### config.mk
export PLATFORM = asap7
export DESIGN_NAME = iterative_divider
export DESIGN_NICKNAME = d
export VERILOG_FILES = /design/src/rtl/iterative_divider.sv
export SDC_FILE = /design/constraint.sdc
export NUM_CORES = 1
export LEC_CHECK = 0
export BUFFER_PORTS_ARGS = -buffer_cell BUFx2_ASAP7_75t_R
export CORE_UTILIZATION = 45
export CORNER = TC
export DETAILED_ROUTE_END_ITERATION = 8
export GPL_TIMING_DRIVEN = 0
export PLACE_DENSITY_LB_ADDON = 0.15
export SYNTH_ARGS = -nofsm -noshare
export SYNTH_HDL_FRONTEND = slang
export SYNTH_SLANG_ARGS = --single-unit
### constraint.sdc
# times in ps, capacitances in fF
create_clock -name clk_i -period 1060 [get_ports clk_i]
set_input_delay 212 -clock clk_i [delete_from_list [all_inputs] [get_ports clk_i]]
set_output_delay 212 -clock clk_i [all_outputs]
set_load 1 [all_outputs]
### src/rtl/iterative_divider.sv
// Unsigned restoring radix-2 sequential divider: one quotient bit per cycle,
// valid/ready operand handshake, valid/yumi result handshake, one-cycle divide-by-zero.
module iterative_divider #(
    parameter int width_p = 32
) (
    input  logic               clk_i,
    input  logic               reset_i,
    input  logic               v_i,
    output logic               ready_o,
    input  logic [width_p-1:0] dividend_i,
    input  logic [width_p-1:0] divisor_i,
    output logic               v_o,
    input  logic               yumi_i,
    output logic [width_p-1:0] quotient_o,
    output logic [width_p-1:0] remainder_o,
    output logic               div_by_zero_o
);

    localparam int cnt_w_lp = (width_p > 2) ? $clog2(width_p) : 1;
    localparam logic [cnt_w_lp-1:0] last_cnt_lp = cnt_w_lp'(width_p - 1);

    typedef enum logic [1:0] {
        IDLE = 2'd0,
        BUSY = 2'd1,
        DONE = 2'd2
    } state_e;

    state_e                state_q, state_d;
    logic [cnt_w_lp-1:0]   cnt_q, cnt_d;
    logic [width_p-1:0]    rem_q, rem_d;
    logic [width_p-1:0]    dvd_q, dvd_d;
    logic [width_p-1:0]    dvs_q, dvs_d;
    logic [width_p-1:0]    quot_q, quot_d;
    logic [width_p-1:0]    remo_q, remo_d;
    logic                  dbz_q, dbz_d;
    logic                  v_q, v_d;
    logic                  ready_q, ready_d;

    logic [width_p:0]      shifted;
    logic [width_p:0]      trial;
    logic                  qbit;
    logic [width_p-1:0]    next_rem;
    logic [width_p-1:0]    next_dvd;

    // Since rem < divisor, shifted < 2*divisor, so the MSB of the
    // width_p+1-bit difference is a reliable borrow flag.
    assign shifted  = {rem_q, dvd_q[width_p-1]};
    assign trial    = shifted - {1'b0, dvs_q};
    assign qbit     = ~trial[width_p];
    assign next_rem = qbit ? trial[width_p-1:0] : shifted[width_p-1:0];
    assign next_dvd = {dvd_q[width_p-2:0], qbit};

    // Next-state and datapath update for the IDLE/BUSY/DONE sequencer
    always_comb begin
        state_d = state_q;
        cnt_d   = cnt_q;
        rem_d   = rem_q;
        dvd_d   = dvd_q;
        dvs_d   = dvs_q;
        quot_d  = quot_q;
        remo_d  = remo_q;
        dbz_d   = dbz_q;
        case (state_q)
            IDLE: begin
                if (v_i) begin
                    if (divisor_i != {width_p{1'b0}}) begin
                        dvd_d   = dividend_i;
                        dvs_d   = divisor_i;
                        rem_d   = {width_p{1'b0}};
                        cnt_d   = {cnt_w_lp{1'b0}};
                        state_d = BUSY;
                    end else begin
                        quot_d  = {width_p{1'b1}};
                        remo_d  = dividend_i;
                        dbz_d   = 1'b1;
                        state_d = DONE;
                    end
                end else begin
                    state_d = IDLE;
                end
            end
            BUSY: begin
                rem_d = next_rem;
                dvd_d = next_dvd;
                cnt_d = cnt_q + cnt_w_lp'(1);
                if (cnt_q == last_cnt_lp) begin
                    quot_d  = next_dvd;
                    remo_d  = next_rem;
                    dbz_d   = 1'b0;
                    state_d = DONE;
                end else begin
                    state_d = BUSY;
                end
            end
            DONE: begin
                if (yumi_i) begin
                    state_d = IDLE;
                end else begin
                    state_d = DONE;
                end
            end
            default: begin
                state_d = IDLE;
            end
        endcase
        v_d     = (state_d == DONE);
        ready_d = (state_d == IDLE);
    end

    // State, datapath and registered handshake outputs
    always_ff @(posedge clk_i or posedge reset_i) begin
        if (reset_i) begin
            state_q <= IDLE;
            cnt_q   <= {cnt_w_lp{1'b0}};
            rem_q   <= {width_p{1'b0}};
            dvd_q   <= {width_p{1'b0}};
            dvs_q   <= {width_p{1'b0}};
            quot_q  <= {width_p{1'b0}};
            remo_q  <= {width_p{1'b0}};
            dbz_q   <= 1'b0;
            v_q     <= 1'b0;
            ready_q <= 1'b0;
        end else begin
            state_q <= state_d;
            cnt_q   <= cnt_d;
            rem_q   <= rem_d;
            dvd_q   <= dvd_d;
            dvs_q   <= dvs_d;
            quot_q  <= quot_d;
            remo_q  <= remo_d;
            dbz_q   <= dbz_d;
            v_q     <= v_d;
            ready_q <= ready_d;
        end
    end

    assign ready_o       = ready_q;
    assign v_o           = v_q;
    assign quotient_o    = quot_q;
    assign remainder_o   = remo_q;
    assign div_by_zero_o = dbz_q;

endmodule

==> results of run 1 <==
placed cells by master (no fill, tap or decap), drive strengths merged, types with 41 or more instances in the layout:
cell,synthesis,final
XNOR2,54,54
OA21,61,61
NAND2,55,55
OR3,56,56
AND2,88,88
AO21,76,76
TIEHI,1,169
AOI22,41,41
AND3,55,55
INV,163,169
OA211,45,45
DFFASRHQN,169,169
BUF,75,234
cells by family after synthesis:
logic type               synth area share [%]
AO/OA/AOI/OAI                            29.7
flip-flops                               37.8
adder cells (fa/ha/maj)                 0.740
AND/OR/NAND/NOR                          18.1
buffers and inverters                    7.86
XOR/XNOR                                 5.78
other                                  0.0258
layer usage:
metal	share of wire (%)	track usage (%)	vias up
M7	0	0	-
M5	3.0	3.12	0
M3	50	25.8	911
M4	9.9	2.80	144
M2	37	28.8	7690
M6	0	0	0
M1	-	-	4762
per-stage QoR:
stage	hold WS (ps)	cells	worst slack [ps]	util, %	instance area [µm²]
6_report	54.9	1687	531	53.5	198
5_1_grt	57.7	1687	523	53.5	198
4_1_cts	56.1	1687	540	53.5	198
3_5_place_dp	57.7	1655	450	51.8	192
3_3_place_gp	57.1	1652	227	51.4	191
2_1_floorplan	55.3	1376	388	-	177
power groups by stage:
stage | Sequential [mW] | Combinational [mW] | Clock [mW]
CTS | 0.416 | 0.962 | 0.177
floorplan | 0.404 | 0.802 | 0
global placement | 0.423 | 0.952 | 0
finish | 0.416 | 0.970 | 0.176
detailed placement | 0.421 | 0.959 | 0
global route | 0.422 | 1.01 | 0.183
flip-flops by register name, summed over array words and instances (netlist names):
| name | flops |
|---|---|
| dvs_q | 32 |
| quotient_o | 32 |
| div_by_zero_o | 1 |
| ready_o | 1 |
| rem_q | 32 |
| dvd_q | 32 |
| cnt_q | 5 |
| state_q | 2 |
| remainder_o | 32 |
final cells by class:
type                    instances  area, µm²  share of cell area, %
clock inverters                10       1.97                  0.992
plain buffers                  75       6.11                   3.08
flip-flops and latches        169       64.1                   32.3
clock buffers                  22       4.36                   2.20
well taps                     142       4.14                   2.09
tie cells                     169       7.39                   3.73
repair buffers                137       11.1                   5.59
inverters                     163       7.25                   3.65
multi-input cells             800       92.0                   46.4
final timing paths:
check	end	slack, ps	depth (start not counted)
worst max-delay path	quotient_o[4]$_DFFE_PP0P_	531	11
worst min-delay path	quotient_o[7]$_DFFE_PP0P_	55	1
worst max register to register	remainder_o[0]$_DFFE_PP0P_	533	12
worst min register to register	quotient_o[7]$_DFFE_PP0P_	55	1
max in group asynchronous	rem_q[3]$_DFFE_PP0P_	782	4
min in group asynchronous	quotient_o[26]$_DFFE_PP0P_	127	2
==> out/results.ini, run 1 <==
[yosys]
syn_inst = 1208
synth_largest_area_cell = DFFASRHQNx1
synth_seq_cells = 169
yosysWarnings = 1
async_flop_share_pct = 100
synth_top_area_share_pct = 37.8
synthTopCellsByArea = DFFASRHQNx1, AND2x2, INVx1
synth-seq-area-share_pct = 37.8
yosysMostFrequentCell = DFFASRHQNx1
synth_commonest_cells = DFFASRHQNx1, INVx1, AND2x2
syn_area_um2 = 169
avgSynthCellArea_um2 = 0.140
ys.flop_type = DFFASRHQNx1
synthDistinctLibCells = 47

[timing]
final-setup-viol-count = 0
rsz0062_at_grt = no
fin_worst_skew_ps = 6.07
worstMarginPinSlew_ps = 112
final_hold_viol_count = 0
maxSlewViolCount = 0
fin_crit_sh_pct = 49.9
clock.fmax_mhz = 1890
finalCriticalPeriod_ps = 529
slew_headroom_pct = 65.1
tns_ps = 0

[setup_path]
reg2reg_from = dvs_q[0]$_DFFE_PP0P_
worst-path-buf-inv = 5
startpoint = divisor_i[13]
required_ps = 1121
startpoint_type = input pin
cp_slowest_stage_delay_ps = 53
worstSetupPathType = input pin to flip-flop
crit_chain = BUFx2 > OR4x1 > OR5x1 > OR4x1 > INVx1 > AND4x1 > BUFx3 > NOR2x2 > BUFx3 > BUFx2 > AOI22x1
slowest_stage = OR4x1
endpoint_kind = flip-flop
crit_fanout = 10
critPathTopFamily = simple AND/OR/NAND/NOR gates
cp.arrival_ps = 589

[final_layout]
area_growth_pct = 17.1
nFillCells = 2054
nets = 1601
drive_gt1_share_pct = 37.1
num_antenna_cells = 0

[worst_hold_path]
hp-start = dvd_q[6]$_DFFE_PP0P_
hold_path.class = flip-flop to flip-flop

[detailed_routing]
drt_pass1_iterations = 4
m3_length_um = 2390
wl_per_cell_um = 2.81
postRouteAntennaNets = 0
wl_m4_um = 472
routed_wl_um = 4740
vias_per_cell = 8.01
drt_iter0_markers = 377
via_count = 13500
drcViolationCount = 0
wl_m2_um = 1740

[clocking]
htreeDepth = 4
clk_latency_ps = 89
clk_pin_slew_worst_paths_ps = 20
post-cts-setup-buffers = 0
holdBufCountCts = 0
ctsResizeCount = 0
tritoncts = built
cts_buffers = 17
cts_buffer_depth = 2
clkSinkCount = 169
cts_root_buf = BUFx4

[power_and_ir_drop]
switchingPower_mw = 0.676
intPower_mw = 0.886
p_total_mw = 1.56
p_leak_nw = 147
powerDensity_nw_per_um2 = 7880
p_clk_share_pct = 11.3
p_comb_share_pct = 62.1
ir_drop_mv = 2.64
seqPwrFrac_pct = 26.6
switching_share_pct = 43.3

[place]
port_buffers = 134
hpwl_um = 3740
gp_congestion = 0.622

[die]
fp.dieW_um = 21.4
placementRows = 71
start_util_pct = 45.7
die_area_um2 = 458
pin_count = 135
die_h_um = 21.4
core-area_um2 = 371

[global_route]
grt_pass1_wl_um = 6990
overflow = 0
grt_max_degree = 61
first_global_vias = 12000
groute.usage.overall_pct = 12.4

[outcome]
status = completed

[job]
maxCapViolations = 0

Note: power is estimated with default switching activity, not from simulation.
==> run 2, diff against run 1 <==
--- a/config.mk
+++ b/config.mk
@@ -5,6 +5,7 @@
 export SDC_FILE = /design/constraint.sdc
 export NUM_CORES = 1
 export LEC_CHECK = 0
+export ABC_AREA = 1
 export BUFFER_PORTS_ARGS = -buffer_cell BUFx2_ASAP7_75t_R
 export CORE_UTILIZATION = 45
 export CORNER = TC
==> constraint.sdc (replaced) <==
# times in ps, capacitances in fF
create_clock -name clk_i -period 460 [get_ports clk_i]
set_input_delay 92 -clock clk_i [delete_from_list [all_inputs] [get_ports clk_i]]
set_output_delay 92 -clock clk_i [all_outputs]
set_load 1 [all_outputs]
==> out/results.ini, run 2 <==
[setup_path]
critPathTopFamily = compound AO/OA/AOI/OAI gates
crit_fanout = 8  ; -2
worstSetupPathType = flip-flop to flip-flop
cp_slowest_stage_delay_ps = 76  ; +22 ps
worst-path-buf-inv = 3  ; -2
slowest_stage = DFFASRHQNx1
startpoint_type = flip-flop
crit_chain = INVx1 > NOR2x1 > FAx1 > INVx1 > NOR2x1 > OAI21x1 > OAI21x1 > AOI21x1 > OAI21x1 > NOR2x1 > OAI21x1 > BUFx6f > NOR2x1 > NOR2x1 > NAND2x1
reg2reg_from = dvd_q[31]$_DFFE_PP0P_
r2r_slack_ps = 23  ; -511 ps
regToRegEndpoint = rem_q[22]$_DFFE_PP0P_
required_ps = 538  ; -582 ps
crit_top_cell = NOR2x1
reg2reg_depth = 15  ; +3
endpoint_kind = flip-flop
cp.arrival_ps = 516  ; -74 ps

[yosys]
ys.flop_type = DFFASRHQNx1
synth_seq_cells = 169  ; unchanged
syn_inst = 1274  ; +5.5%
synth_top_area_share_pct = 38.2  ; +0.34 points
synth_commonest_cells = INVx1, NAND2x1, DFFASRHQNx1
syn_area_um2 = 168  ; -0.89%
async_flop_share_pct = 100  ; unchanged
synth_largest_area_cell = DFFASRHQNx1
yosysMostFrequentCell = INVx1
synth-seq-area-share_pct = 38.2  ; +0.34 points
yosysWarnings = 1  ; unchanged
synthTopCellsByArea = DFFASRHQNx1, NAND2x1, AOI21x1
synthDistinctLibCells = 28  ; -40%
avgSynthCellArea_um2 = 0.132  ; -6.0%

[global_route]
grt_pass1_wl_um = 5900  ; -16%
first_global_vias = 10900  ; -9.3%
overflow = 0  ; unchanged
groute.usage.overall_pct = 10.3  ; -2.1 points
grt_max_degree = 65  ; +6.6%

[final_layout]
mostFrequentLayoutCells = INVx1, NAND2x1, BUFx2
nets = 1672  ; +4.4%
nFillCells = 2073  ; +0.93%
final_common_cell = INVx1
fin_util_pct = 53.2  ; -0.34 points
fin_area_um2 = 197  ; -0.91%
area_growth_pct = 17.1  ; about the same
final_cells = 1758  ; +4.2%
num_antenna_cells = 0  ; unchanged
drive_gt1_share_pct = 24.4  ; -13 points

[place]
gp_congestion = 0.585  ; -6.0%
port_buffers = 134  ; unchanged
dp.cells = 1720  ; +3.9%
hpwl_um = 3080  ; -18%
placed_area_um2 = 190  ; -1.0%

[clocking]
clk_pin_slew_worst_paths_ps = 18  ; -2 ps
htreeDepth = 4  ; unchanged
ctsResizeCount = 0  ; unchanged
tritoncts = built
clk_latency_ps = 89  ; about the same
cts_buffer_depth = 2  ; unchanged
post-cts-setup-buffers = 6  ; +6
holdBufCountCts = 0  ; unchanged
cts_buffers = 17  ; unchanged
cts_root_buf = BUFx4
clkSinkCount = 169  ; unchanged

[detailed_routing]
drt_iter0_markers = 189  ; -50%
drt_pass1_iterations = 4  ; unchanged
wl_m4_um = 272  ; -42%
wl_per_cell_um = 2.16  ; -23%
via_count = 11800  ; -12%
m3_length_um = 1850  ; -23%
routed_wl_um = 3800  ; -20%
drcViolationCount = 0  ; unchanged
wl_m2_um = 1600  ; -7.9%
postRouteAntennaNets = 0  ; unchanged
vias_per_cell = 6.73  ; -16%

[timing]
fin_crit_sh_pct = 95.1
finalCriticalPeriod_ps = 437
tns_ps = 0  ; unchanged
slew_headroom_pct = 49.5  ; -16 points
final-setup-viol-count = 0  ; unchanged
final_hold_viol_count = 0  ; unchanged
maxSlewViolCount = 0  ; unchanged
rsz0062_at_grt = no
clock.fmax_mhz = 2290
fin_worst_skew_ps = 7.24  ; +1.17 ps
worstMarginPinSlew_ps = 162  ; +49.8 ps

[die]
core-area_um2 = 370  ; -0.28%
die_h_um = 21.3  ; -0.41%
die_area_um2 = 454  ; -0.81%
start_util_pct = 45.4  ; -0.28 points
placementRows = 71  ; unchanged
pin_count = 135  ; unchanged
fp.dieW_um = 21.3  ; -0.41%

[power_and_ir_drop]
powerDensity_nw_per_um2 = 16200  ; +110%
ir_drop_mv = 4.34  ; +64%
p_leak_nw = 138  ; -5.7%
p_total_mw = 3.19  ; +100%

[worst_hold_path]
hold_path.class = input pin to async pin

[job]
maxCapViolations = 0  ; unchanged

[outcome]
status = completed

run 2: changes by cell type in the layout (fill, tap and decap cells not counted), sizes merged, moves of 41 or more:
cell | before | now
AND3 | 55 | 4
XOR2 | 6 | 47
OA211 | 45 | 1
NAND2 | 55 | 185
AOI21 | 35 | 128
NOR2 | 15 | 175
OR3 | 56 | 15
run 2: per-layer routing:
layer	global-route usage (%)	share of wire, %	up-vias
M1	-	-	4524
M3	20.5	49	556
M5	2.22	2.2	0
M2	25.7	42	6673
M4	2.21	7.2	80
M6	0	0	0
M7	0	0	-
run 2: report_power, final:
group | switching [mW] | internal (mW) | leakage [nW] | total [mW]
registers | 0.178 | 0.639 | 30.0 | 0.817
logic | 1.17 | 0.815 | 101 | 1.99
clock network | 0.183 | 0.199 | 7.38 | 0.382
run 2: worst max path at each step:
stage	cells past startpoint	from	slack, ps	to
6_report	15	dvd_q[31]$_DFFE_PP0P_	23	rem_q[22]$_DFFE_PP0P_
3_5_place_dp	14	dvd_q[31]$_DFFE_PP0P_	-39	remainder_o[16]$_DFFE_PP0P_
3_3_place_gp	14	dvd_q[31]$_DFFE_PP0P_	-33	remainder_o[16]$_DFFE_PP0P_
5_1_grt	15	dvd_q[31]$_DFFE_PP0P_	4	remainder_o[22]$_DFFE_PP0P_
4_1_cts	14	dvd_q[31]$_DFFE_PP0P_	22	rem_q[20]$_DFFE_PP0P_
2_1_floorplan	14	dvd_q[31]$_DFFE_PP0P_	40	remainder_o[1]$_DFFE_PP0P_
run 2: per-stage QoR:
step | hold slack, ps | setup slack [ps]
6_report | 13.5 | 22.6
5_1_grt | 10.2 | 3.91
4_1_cts | 13.2 | 22.2
3_5_place_dp | 57.0 | -38.6
3_3_place_gp | 56.9 | -32.6
2_1_floorplan | 54.8 | 39.8
run 2: cell families (layout without fill, tap and decap cells):
group	after synthesis	in the layout	share of synthesized area, %
flip-flops	169	169	38.2
buffers and inverters	245	419	7.49
AND/OR/NAND/NOR	459	459	24.7
adder cells (fa/ha/maj)	1	1	0.122
other	1	169	0.0261
AO/OA/AOI/OAI	331	331	23.0
XOR/XNOR	68	68	6.51
run 2: area by class of cell:
| type | instances | area (µm²) | area share, % |
|---|---|---|---|
| tap | 142 | 4.14 | 2.11 |
| multi-input combinational | 859 | 91.2 | 46.4 |
| tie | 169 | 7.39 | 3.76 |
| sequential | 169 | 64.1 | 32.6 |
| clock inverter | 10 | 1.62 | 0.824 |
| clock buffer | 22 | 4.20 | 2.14 |
| buffer | 48 | 3.86 | 1.97 |
| inverter | 197 | 8.76 | 4.46 |
| timing repair buffer | 142 | 11.3 | 5.74 |
==> run 3, diff against run 2 <==
--- a/config.mk
+++ b/config.mk
@@ -9,6 +9,7 @@
 export BUFFER_PORTS_ARGS = -buffer_cell BUFx2_ASAP7_75t_R
 export CORE_UTILIZATION = 45
 export CORNER = TC
+export CTS_BUF_LIST = BUFx4_ASAP7_75t_R BUFx8_ASAP7_75t_R
 export DETAILED_ROUTE_END_ITERATION = 8
 export GPL_TIMING_DRIVEN = 0
 export PLACE_DENSITY_LB_ADDON = 0.15
==> out/results.ini, run 3 (synthesized netlist as in run 2, its figures left out) <==
[clocking]
cts_buffer_depth = 2  ; unchanged
clk_pin_slew_worst_paths_ps = 20  ; +2 ps
clk_latency_ps = 85  ; -4 ps
cts_buffers = 17  ; unchanged
clkSinkCount = 169  ; unchanged
htreeDepth = 4  ; unchanged
cts_root_buf = BUFx4
tritoncts = built
holdBufCountCts = 0  ; unchanged

[detailed_routing]
drt_iter0_markers = 155  ; -18%
postRouteAntennaNets = 0  ; unchanged
via_count = 11900  ; +0.19%
wl_per_cell_um = 2.16  ; -0.17%
vias_per_cell = 6.73  ; about the same
routed_wl_um = 3810  ; about the same
drcViolationCount = 0  ; unchanged
drt_pass1_iterations = 4  ; unchanged

[setup_path]
critPathTopFamily = compound AO/OA/AOI/OAI gates
worstSetupEndpoint = remainder_o[22]$_DFFE_PP0P_
endpoint_kind = flip-flop
startpoint_type = flip-flop
regToRegEndpoint = remainder_o[22]$_DFFE_PP0P_
slowest_stage = DFFASRHQNx1
reg2reg_depth = 15  ; unchanged
cp.arrival_ps = 517  ; +2 ps
startpoint = dvd_q[31]$_DFFE_PP0P_
worstSetupPathType = flip-flop to flip-flop
crit_chain = INVx1 > NOR2x1 > FAx1 > INVx1 > NOR2x1 > OAI21x1 > OAI21x1 > AOI21x1 > OAI21x1 > NOR2x1 > OAI21x1 > BUFx6f > NOR2x1 > NOR2x1 > AOI21x1
reg2reg_from = dvd_q[31]$_DFFE_PP0P_
worst-path-buf-inv = 3  ; unchanged
cp_num_cells = 15  ; unchanged
required_ps = 535  ; -3 ps
crit_fanout = 8  ; unchanged
r2r_slack_ps = 18  ; -5 ps
crit_top_cell = NOR2x1
cp_slowest_stage_delay_ps = 72  ; -3 ps

[timing]
maxSlewViolCount = 0  ; unchanged
final-setup-viol-count = 0  ; unchanged
fin_crit_sh_pct = 96.1  ; +0.99 points
worstMarginPinSlew_ps = 158  ; -3.71 ps
finalCriticalPeriod_ps = 442  ; +4.55 ps
fin_worst_skew_ps = 8.68  ; +1.44 ps
clock.fmax_mhz = 2260  ; -1.0%
tns_ps = 0  ; unchanged
final_hold_viol_count = 0  ; unchanged
rsz0062_at_grt = no
slew_headroom_pct = 50.7  ; +1.2 points

[outcome]
status = completed

[power_and_ir_drop]
intPower_mw = 1.62  ; -2.3%
switching_share_pct = 48.6  ; +0.51 points
p_leak_nw = 137  ; -0.71%
p_comb_share_pct = 63.6  ; +1.2 points
p_clk_share_pct = 10.4  ; -1.6 points
seqPwrFrac_pct = 25.9  ; +0.3 points
switchingPower_mw = 1.53  ; -0.26%
ir_drop_mv = 3.96  ; -8.9%
p_total_mw = 3.15  ; -1.3%
powerDensity_nw_per_um2 = 16000  ; -1.2%

[die]
placementRows = 71  ; unchanged
fp.dieW_um = 21.3  ; unchanged
die_h_um = 21.3  ; unchanged
pin_count = 135  ; unchanged
start_util_pct = 45.4  ; unchanged
core-area_um2 = 370  ; unchanged
die_area_um2 = 454  ; unchanged

[global_route]
overflow = 0  ; unchanged
grt_max_degree = 65  ; unchanged
grt_pass1_wl_um = 5890  ; -0.24%
first_global_vias = 10900  ; -0.26%
groute.usage.overall_pct = 10.3  ; -0.030 points

[final_layout]
num_antenna_cells = 0  ; unchanged
area_growth_pct = 16.9
nets = 1676  ; +0.24%
final_common_cell = INVx1
mostFrequentLayoutCells = INVx1, NAND2x1, BUFx2
drive_gt1_share_pct = 24.6  ; +0.19 points

[place]
port_buffers = 134  ; unchanged
gp_congestion = 0.585  ; unchanged
hpwl_um = 3080  ; unchanged

[worst_hold_path]
hold_path.class = input pin to async pin

[job]
maxCapViolations = 0  ; unchanged

run 3: cell types whose count changed in the layout (fill, tap and decap cells not counted), sizes merged:
cell and change:
BUF +2, INV +2
run 3: worst min-delay path by stage:
stage,startpoint,end,slack (ps),cells past startpoint
after floorplan,cnt_q[2]$_DFFE_PP0P_,cnt_q[2]$_DFFE_PP0P_,55,1
after global placement,cnt_q[2]$_DFFE_PP0P_,cnt_q[2]$_DFFE_PP0P_,57,1
after detailed placement,cnt_q[2]$_DFFE_PP0P_,cnt_q[2]$_DFFE_PP0P_,57,1
after CTS,yumi_i,state_q[1]$_DFF_PP0_,18,2
after global routing,yumi_i,state_q[1]$_DFF_PP0_,13,2
final,reset_i,quotient_o[21]$_DFFE_PP0P_,18,2
run 3: power groups by stage:
stage | registers, mW | logic [mW] | clock network, mW
floorplan | 0.798 | 1.71 | 0
global placement | 0.829 | 1.96 | 0
global route | 0.829 | 2.10 | 0.347
finish | 0.815 | 2.00 | 0.329
detailed placement | 0.826 | 1.97 | 0
CTS | 0.817 | 2.00 | 0.334
run 3: repair_timing:
action                                  in CTS  in global routing
gates cloned                                 0                  0
gates resized for setup                      0                  0
endpoints found under the setup margin      61                 63
pin swaps                                    4                  1
setup buffers                                6                  4
run 3: worst register-to-register path, stage by stage (launching register included):
cell and delay (ps):
DFFASRHQNx1 72, INVx1 31, NOR2x1 26, FAx1 42, INVx1 26, NOR2x1 17, OAI21x1 12, OAI21x1 32
AOI21x1 34, OAI21x1 27, NOR2x1 18, OAI21x1 18, BUFx6f 24, NOR2x1 20, NOR2x1 21, AOI21x1 13
run 3: routing by layer:
metal | up-vias | wire length, µm | track usage, %
M7 | - | 0 | 0
M6 | 0 | 0 | 0
M5 | 0 | 76 | 1.93
M4 | 80 | 274 | 2.49
M3 | 558 | 1850 | 20.4
M2 | 6686 | 1600 | 25.6
M1 | 4532 | - | -
run 3: area by class of cell:
type | count | area, µm²
repair buffers | 146 | 11.7
well taps | 142 | 4.14
multi-input cells | 859 | 91.2
inverters | 197 | 8.76
plain buffers | 48 | 3.86
clock inverters | 12 | 1.74
flip-flops and latches | 169 | 64.1
tie cells | 169 | 7.39
fillers | 2079 | 173
clock buffers | 20 | 3.35
run 3: through the flow:
step	instance area, µm²	hold WS (ps)	cells	worst slack (ps)	util, %
3_3_place_gp	189	56.9	1718	-32.6	51.2
2_1_floorplan	175	54.8	1442	39.8	-
6_report	196	18.2	1762	18.0	53.1
3_5_place_dp	190	57.0	1720	-38.6	51.4
5_1_grt	196	12.6	1762	2.38	53.1
4_1_cts	196	17.5	1758	0.592	53.0
